--- config.mk ---
export PLATFORM = ihp-sg13g2
export DESIGN_NAME = pipe_stage_reg
export DESIGN_NICKNAME = d
export VERILOG_FILES = /design/src/rtl/pipe_stage_reg.sv
export SDC_FILE = /design/constraint.sdc
export NUM_CORES = 1
export LEC_CHECK = 0
export BUFFER_PORTS_ARGS = -buffer_cell sg13g2_buf_2
export CAP_MARGIN = 0
export CORE_UTILIZATION = 40
export CTS_CLUSTER_DIAMETER = 60
export DETAILED_ROUTE_END_ITERATION = 12
export GPL_TIMING_DRIVEN = 0
export PLACE_DENSITY_LB_ADDON = 0.08
export SYNTH_ARGS = -nofsm -noshare
export SYNTH_HDL_FRONTEND = slang
export SYNTH_SLANG_ARGS = --single-unit
--- constraint.sdc ---
create_clock -name clk -period 2 [get_ports clk]
set_input_delay 0 -clock clk [delete_from_list [all_inputs] [get_ports clk]]
set_output_delay 0 -clock clk [all_outputs]
set_load 0.01 [all_outputs]
--- src/rtl/pipe_stage_reg.sv ---
// pipe_stage_reg: ready/valid pipeline register with a 2-entry skid buffer, flush-to-bubble
// and a saturating bubble-cycle counter.
module pipe_stage_reg #(
    parameter int CTRL_W     = 8,
    parameter int DATA_W     = 128,
    parameter bit CLEAR_DATA = 1'b0,
    parameter int CNT_W      = 16
) (
    input  logic              clk,
    input  logic              rst_n,
    input  logic              flush,
    input  logic              in_valid,
    output logic              in_ready,
    input  logic [CTRL_W-1:0] in_ctrl,
    input  logic [DATA_W-1:0] in_data,
    output logic              out_valid,
    input  logic              out_ready,
    output logic [CTRL_W-1:0] out_ctrl,
    output logic [DATA_W-1:0] out_data,
    output logic [CNT_W-1:0]  bubble_cnt
);
    logic              main_valid, skid_valid;
    logic [CTRL_W-1:0] main_ctrl, skid_ctrl;
    logic [DATA_W-1:0] main_data, skid_data;
    logic              accept, drain, load_main;

    assign in_ready  = ~skid_valid;
    assign accept    = in_valid & in_ready;
    assign drain     = main_valid & out_ready;
    assign load_main = ~main_valid | drain;
    assign out_valid = main_valid;
    assign out_ctrl  = main_valid ? main_ctrl : '0;
    assign out_data  = (CLEAR_DATA && !main_valid) ? '0 : main_data;

    // A waiting skid beat always wins the main slot; in_ready is low then, so no accept collides.
    always_ff @(posedge clk or negedge rst_n) begin
        if (!rst_n) begin
            main_valid <= 1'b0;
            skid_valid <= 1'b0;
            main_ctrl  <= '0;
            main_data  <= '0;
            skid_ctrl  <= '0;
            skid_data  <= '0;
            bubble_cnt <= '0;
        end else begin
            if (flush) begin
                main_valid <= 1'b0;
                skid_valid <= 1'b0;
            end else if (load_main) begin
                main_valid <= skid_valid | accept;
                if (skid_valid) begin
                    main_ctrl  <= skid_ctrl;
                    main_data  <= skid_data;
                    skid_valid <= 1'b0;
                end else if (accept) begin
                    main_ctrl <= in_ctrl;
                    main_data <= in_data;
                end
            end else if (accept) begin
                skid_valid <= 1'b1;
                skid_ctrl  <= in_ctrl;
                skid_data  <= in_data;
            end
            if (!main_valid && bubble_cnt != '1)
                bubble_cnt <= bubble_cnt + CNT_W'(1);
        end
    end
endmodule

==> run_results.csv, run 1 <==
group,metric,value,unit
timing,rsz0062_at_grt,"no",
yosys,ys_seq_area_share,61.5,%
timing,setup_tns,0,ns
place,place.port_buffers,294,
global_routing,grt_max_degree,9,
timing,max_freq,558,MHz
global_routing,grt_use_total,9.54,%
pwr,p_total,0.0175,W
route,routed_wire_length_per_instance,31.9,µm
final_layout,final_cell_mix,"327 x buf_2, 290 x dfrbpq_1, 277 x a21oi_1",
timing,tightest_slew,0.318,ns
place,placed_cell_area,26700,µm²
clock_network,cts_root_buf,"buf_8",
timing,hold_violations,0,
place,place_inst,1548,
global_routing,grt-ovfl-total,0,
global_routing,antenna_found_initial,0,
critical_path,end_kind,"flop",
timing,min_period,1.79,ns
floorplanning,design.core.area,57200,µm²
place,gp_congestion,0.535,
critical_path,cp_max_fo,8,
global_routing,grt_pass1_vias,11200,
floorplanning,initial_utilization,40.4,%
final_layout,area_delta_synth_final,36.8,%
clock_network,cts_tree,"done",
timing,skew,0.00844,ns
route,drt-metal2-wl,29400,µm
critical_path,cp.arrival,1.99,ns
hold_path,holdPathEnd,"skid_data[49]",
pwr,power_leakage,1860,nW
final_layout,layout.cells.non_filler,1761,
timing,drv_fanout,0,
floorplanning,die_x,275,µm
floorplanning,die_h,275,µm
hold_path,worstHoldPathType,"input port to flop",
route,dr_wl_metal3,26300,µm
route,via_count,10300,
critical_path,r2r_cells,10,
yosys,synth_area,23100,µm²
pwr,p_per_area,554,nW/µm²
yosys,synthDistinctLibCells,27,
clock_network,cts.path.max_buffers,3,
timing,finalSetupViolCount,0,
clock_network,h-tree-depth,3,
floorplanning,num_io_pins,295,
floorplanning,die_area,75800,µm²
critical_path,rr_startpoint,"out_valid",
hold_path,whs_path_depth,6,
critical_path,regToRegEndpoint,"skid_data[120]",
hold_path,min_from,"in_valid",
critical_path,r2r_slack,0.21,ns
yosys,ys_seq_elements,290,
floorplanning,rows,63,
floorplanning,well_tap_count,0,
timing,relSlewSlack,87.3,%
yosys,synth_cells,1126,
critical_path,worst_setup_path_start_kind,"flop",
outcome,status,"complete, no violations",
clock_network,clk_pin_slew,0.03,ns
clock_network,cts_buffers,50,
route,wirelength,56200,µm
final_layout,final_area,31600,µm²
final_layout,nNetsFinal,1881,
route,drcViolationCount,0,
clock_network,clock_latency,0.32,ns
critical_path,critical_path_required,2.19,ns
global_routing,grt_pass1_wl,83800,µm
pwr,ir_drop,9.08,mV
final_layout,layout_commonest_cell,"buf_2",
route,ant_nets,0,
final_layout,layout-drive-gt1-share,24.3,%
route,vias_per_cell,5.82,
yosys,syn_nets,1267,
route,dr.pass1.iters,4,
clock_network,cts_sinks,290,
route,drt_iter0_markers,491,
place,hpwl,42500,µm
run,cap_violations,0,
timing,period_share,89.6,%
final_layout,antenna_cells,0,
critical_path,path_class,"flop to flop",
route,wl_metal4,534,µm
yosys,syn_area_per_cell,20.5,µm²
yosys,yosysWarnings,1,
timing,final_max_slew_viol_count,0,
-- flip-flops by register name, indices dropped and copies added, names as in the netlist --
register and flops:
bubble_cnt 16, skid_data 128, skid_valid 1, main_ctrl 8, out_data 128, out_valid 1
skid_ctrl 8
-- layer usage --
metal	up-vias	GRT usage [%]	part of all wire, %
Metal3	100	15.8	47
Metal1	5351	-	-
Metal5	-	0	0
Metal2	4806	23.0	52
Metal4	0	0.0903	0.95
-- through the flow --
step,hold slack (ns),utilization (%),setup slack (ns)
after CTS,0.110,55.3,0.0286
final,0.133,55.3,0.208
after global routing,0.117,55.3,0.0406
after floorplan,0.0527,-,0.956
after global placement,0.160,45.1,-1.98
after detailed placement,0.166,46.7,-0.138
-- cell usage after synthesis --
master    number  area [µm²]
dfrbpq_1     290       14200
a21oi_1      277        2510
nor2_1       150        1090
and2_1       144        1310
mux2_1       139        2520
buf_2         30         272
buf_1         25         181
buf_8         15         354
buf_4         12         174
nand4_1        7        76.2
nor2b_1        5        45.4
o21ai_1        4        36.3
inv_1          3        16.3
nand2_1        3        21.8
nand2b_1       3        27.2
nand3_1        3        27.2
nor3_2         3        49.0
nor3_1         2        18.1
nor4_2         2        43.5
xor2_1         2        29.0
and3_1         1        12.7
and4_1         1        14.5
nand2b_2       1        14.5
nand3b_1       1        12.7
nor4_1         1        10.9
or2_1          1        9.07
xnor2_1        1        14.5
-- what timing repair did --
| action | CTS | global route |
|---|---|---|
| setup buffers | 0 | 0 |
| setup endpoints to repair | 32 | 80 |
| hold buffers | 140 | 0 |
| endpoints found under the hold margin | 274 | 0 |
| resized for setup | 1 | 2 |
-- power by group --
group	total, W	internal [W]	switching [W]
combinational	0.00188	0.00105	0.000837
sequential	0.00967	0.00926	0.000409
clock	0.00596	0.00407	0.00189
total	0.0175	0.0144	0.00314
-- logic make-up after synthesis --
kind of cell	synth area share (%)
simple gates	12.0
flops	61.5
compound gates	11.0
mux	10.9
buf+inv	4.32
xor+xnor	0.189
-- cell type report --
cell class / instances / area [µm²]
Inverter: 3 / 16.3
Multi-Input combinational cell: 751 / 7890
Sequential cell: 290 / 14200
Buffer: 82 / 982
Clock buffer: 63 / 2550
Clock inverter: 10 / 67.1
Fill cell: 3043 / 25500
Timing Repair Buffer: 562 / 5890
-- critical path, cell delays in order (launching register included) --
cell and delay, ns:
dfrbpq_1 0.20, buf_8 0.09, nand2b_2 0.06, nor4_2 0.10, buf_4 0.14, buf_2 0.21
buf_8 0.13, buf_2 0.18, buf_8 0.12, buf_1 0.23, mux2_1 0.22
-- worst max path at each step --
stage / depth (start not counted) / from / slack (ns) / endpoint
3_5_place_dp: 10 / out_valid / -0.14 / skid_data[112]
5_1_grt: 10 / skid_valid / 0.04 / out_data[111]
3_3_place_gp: 1 / rst_n / -1.98 / bubble_cnt[9]
6_report: 10 / out_valid / 0.21 / skid_data[120]
2_1_floorplan: 7 / out_valid / 0.96 / skid_data[100]
4_1_cts: 10 / out_valid / 0.03 / out_data[117]
No activity file was read; power rests on OpenSTA's default activity.
==> run 2, diff against run 1 <==
SETUP_SLACK_MARGIN = 0.3   (was not set)
==> run 2 against run 1 <==
Sequential power about the same. Clock power about the same. Combinational power barely moved. Utilization up 0.057 points. Setup slack improved by 0.24 ns. Via count is 0.33% higher. Largest cell class unchanged. Cell count stayed put. Global-route usage hardly changed. Die area unchanged. Power is essentially flat. Non-clock buffer count is the same. Design area up 0.10%.
==> run_results.csv, run 2 (synthesis results as in run 1) <==
group,metric,value,unit
place,pre_cts_slack,-0.138,ns
clock_network,h-tree-depth,3,
clock_network,cts_buffers,50,
floorplanning,initial_utilization,40.4,%
timing,drv_fanout,0,
hold_path,min_from,"in_valid",
route,ant_nets,0,
clock_network,cts_setup_buffers,0,
route,routed_wire_length_per_instance,32.0,µm
global_routing,grt_use_total,9.54,%
timing,setup_tns,0,ns
place,hpwl,42500,µm
floorplanning,die_h,275,µm
final_layout,layout-drive-gt1-share,24.8,%
clock_network,clock_latency,0.32,ns
floorplanning,die_area,75800,µm²
timing,max_freq,645,MHz
floorplanning,design.core.area,57200,µm²
timing,finalSetupViolCount,0,
route,drt-metal2-wl,29200,µm
pwr,p_sw_share,17.9,%
floorplanning,num_io_pins,295,
pwr,p_sw,0.00314,W
final_layout,nNetsFinal,1881,
pwr,p_int,0.0144,W
route,vias_per_cell,5.84,
final_layout,layout_commonest_cell,"buf_2",
global_routing,grt-ovfl-total,0,
critical_path,cp.arrival,1.74,ns
final_layout,final_cell_mix,"333 x buf_2, 290 x dfrbpq_1, 277 x a21oi_1",
route,drcViolationCount,0,
timing,min_period,1.55,ns
place,place.port_buffers,294,
final_layout,area_delta_synth_final,37.0,%
route,dr_wl_metal3,26300,µm
run,cap_violations,0,
timing,relSlewSlack,88.0,%
timing,final_max_slew_viol_count,0,
hold_path,worstHoldPathType,"input port to flop",
outcome,status,"complete, no violations",
clock_network,cts.path.max_buffers,3,
clock_network,cts_sinks,290,
pwr,p_per_area,554,nW/µm²
floorplanning,well_tap_count,0,
final_layout,antenna_cells,0,
route,via_count,10300,
floorplanning,die_x,275,µm
critical_path,cp_max_fo,8,
pwr,power_leakage,1860,nW
critical_path,setup.worst_path.start,"out_valid",
route,wirelength,56300,µm
critical_path,worst_setup_path_start_kind,"flop",
timing,tightest_slew,0.301,ns
global_routing,grt_pass1_vias,11200,
global_routing,grt_max_degree,9,
floorplanning,rows,63,
timing,skew,0.00815,ns
global_routing,grt_pass1_wl,83800,µm
pwr,comb_power_share,10.8,%
clock_network,cts_root_buf,"buf_8",
timing,timing.hold.ws,0.133,ns
place,gp_congestion,0.535,
pwr,ir_drop,9.09,mV
route,wl_metal4,725,µm
timing,period_share,77.5,%
pwr,p_clk_share,34.1,%
route,routed.top_layer,"Metal4",
timing,rsz0062_at_grt,"no",
global_routing,antenna_found_initial,0,
critical_path,path_class,"flop to flop",
route,dr.pass1.iters,4,
pwr,seq_power_share,55.2,%
timing,fin_ws,0.449,ns
timing,hold_violations,0,
route,drt_iter0_markers,414,
critical_path,rr_startpoint,"out_valid",
critical_path,end_kind,"flop",
clock_network,clk_pin_slew,0.03,ns
critical_path,critical_path_required,2.19,ns
pwr,p_total,0.0175,W
clock_network,cts_tree,"done",
[run 2: cell types whose count changed in the layout (fill, tap and decap cells not counted)]
cell   change
buf_4      +3
buf_1      -9
buf_2      +6
[run 2: final timing paths]
kind                                       end  slack [ns]  cells past startpoint
worst max-delay path            skid_data[113]        0.45                     10
worst min-delay path             skid_data[49]        0.13                      6
worst max register to register  skid_data[113]        0.45                     10
worst min register to register    out_data[22]        0.30                      2
max in group asynchronous       skid_data[117]        1.03                      5
min in group asynchronous        skid_data[94]        0.24                      3
[run 2: metrics by stage]
step / utilization, % / std cells / area (µm²)
after CTS: 55.3 / 1761 / 31600
after floorplan: - / 1126 / 23100
after detailed placement: 46.7 / 1548 / 26700
after global placement: 45.1 / 1420 / 25800
after global routing: 55.4 / 1761 / 31600
final: 55.4 / 1761 / 31600
[run 2: power groups by stage]
stage	combinational (W)	clock, W	sequential, W
floorplan	0.000788	0	0.00971
global placement	0.00165	0	0.00980
detailed placement	0.00173	0	0.00972
CTS	0.00191	0.00602	0.00967
global route	0.00207	0.00626	0.00976
finish	0.00189	0.00597	0.00967
[run 2: timing repair]
item                                   in CTS  in global routing
setup endpoints to repair                 152                 67
resized for setup                          10                  5
endpoints found under the hold margin     274                  0
hold buffers                              140                  0
[run 2: layout make-up]
class / instances / area, µm²
Fill cell: 3038 / 25500
Sequential cell: 290 / 14200
Multi-Input combinational cell: 751 / 7890
Timing Repair Buffer: 562 / 5920
Clock buffer: 63 / 2550
Buffer: 82 / 982
Clock inverter: 10 / 67.1
Inverter: 3 / 16.3
[run 2: per-layer routing]
metal,up-vias,GRT usage (%)
Metal1,5348,-
Metal2,4816,23.0
Metal3,127,15.8
Metal4,0,0.0903
Metal5,-,0
[run 2: worst max-delay path, stage by stage, from the launching register on]
cell	delay, ns
dfrbpq_1	0.19
buf_8	0.09
nand2b_2	0.06
nor4_2	0.10
buf_4	0.14
buf_4	0.16
buf_8	0.10
buf_4	0.14
buf_8	0.10
buf_2	0.15
mux2_1	0.20
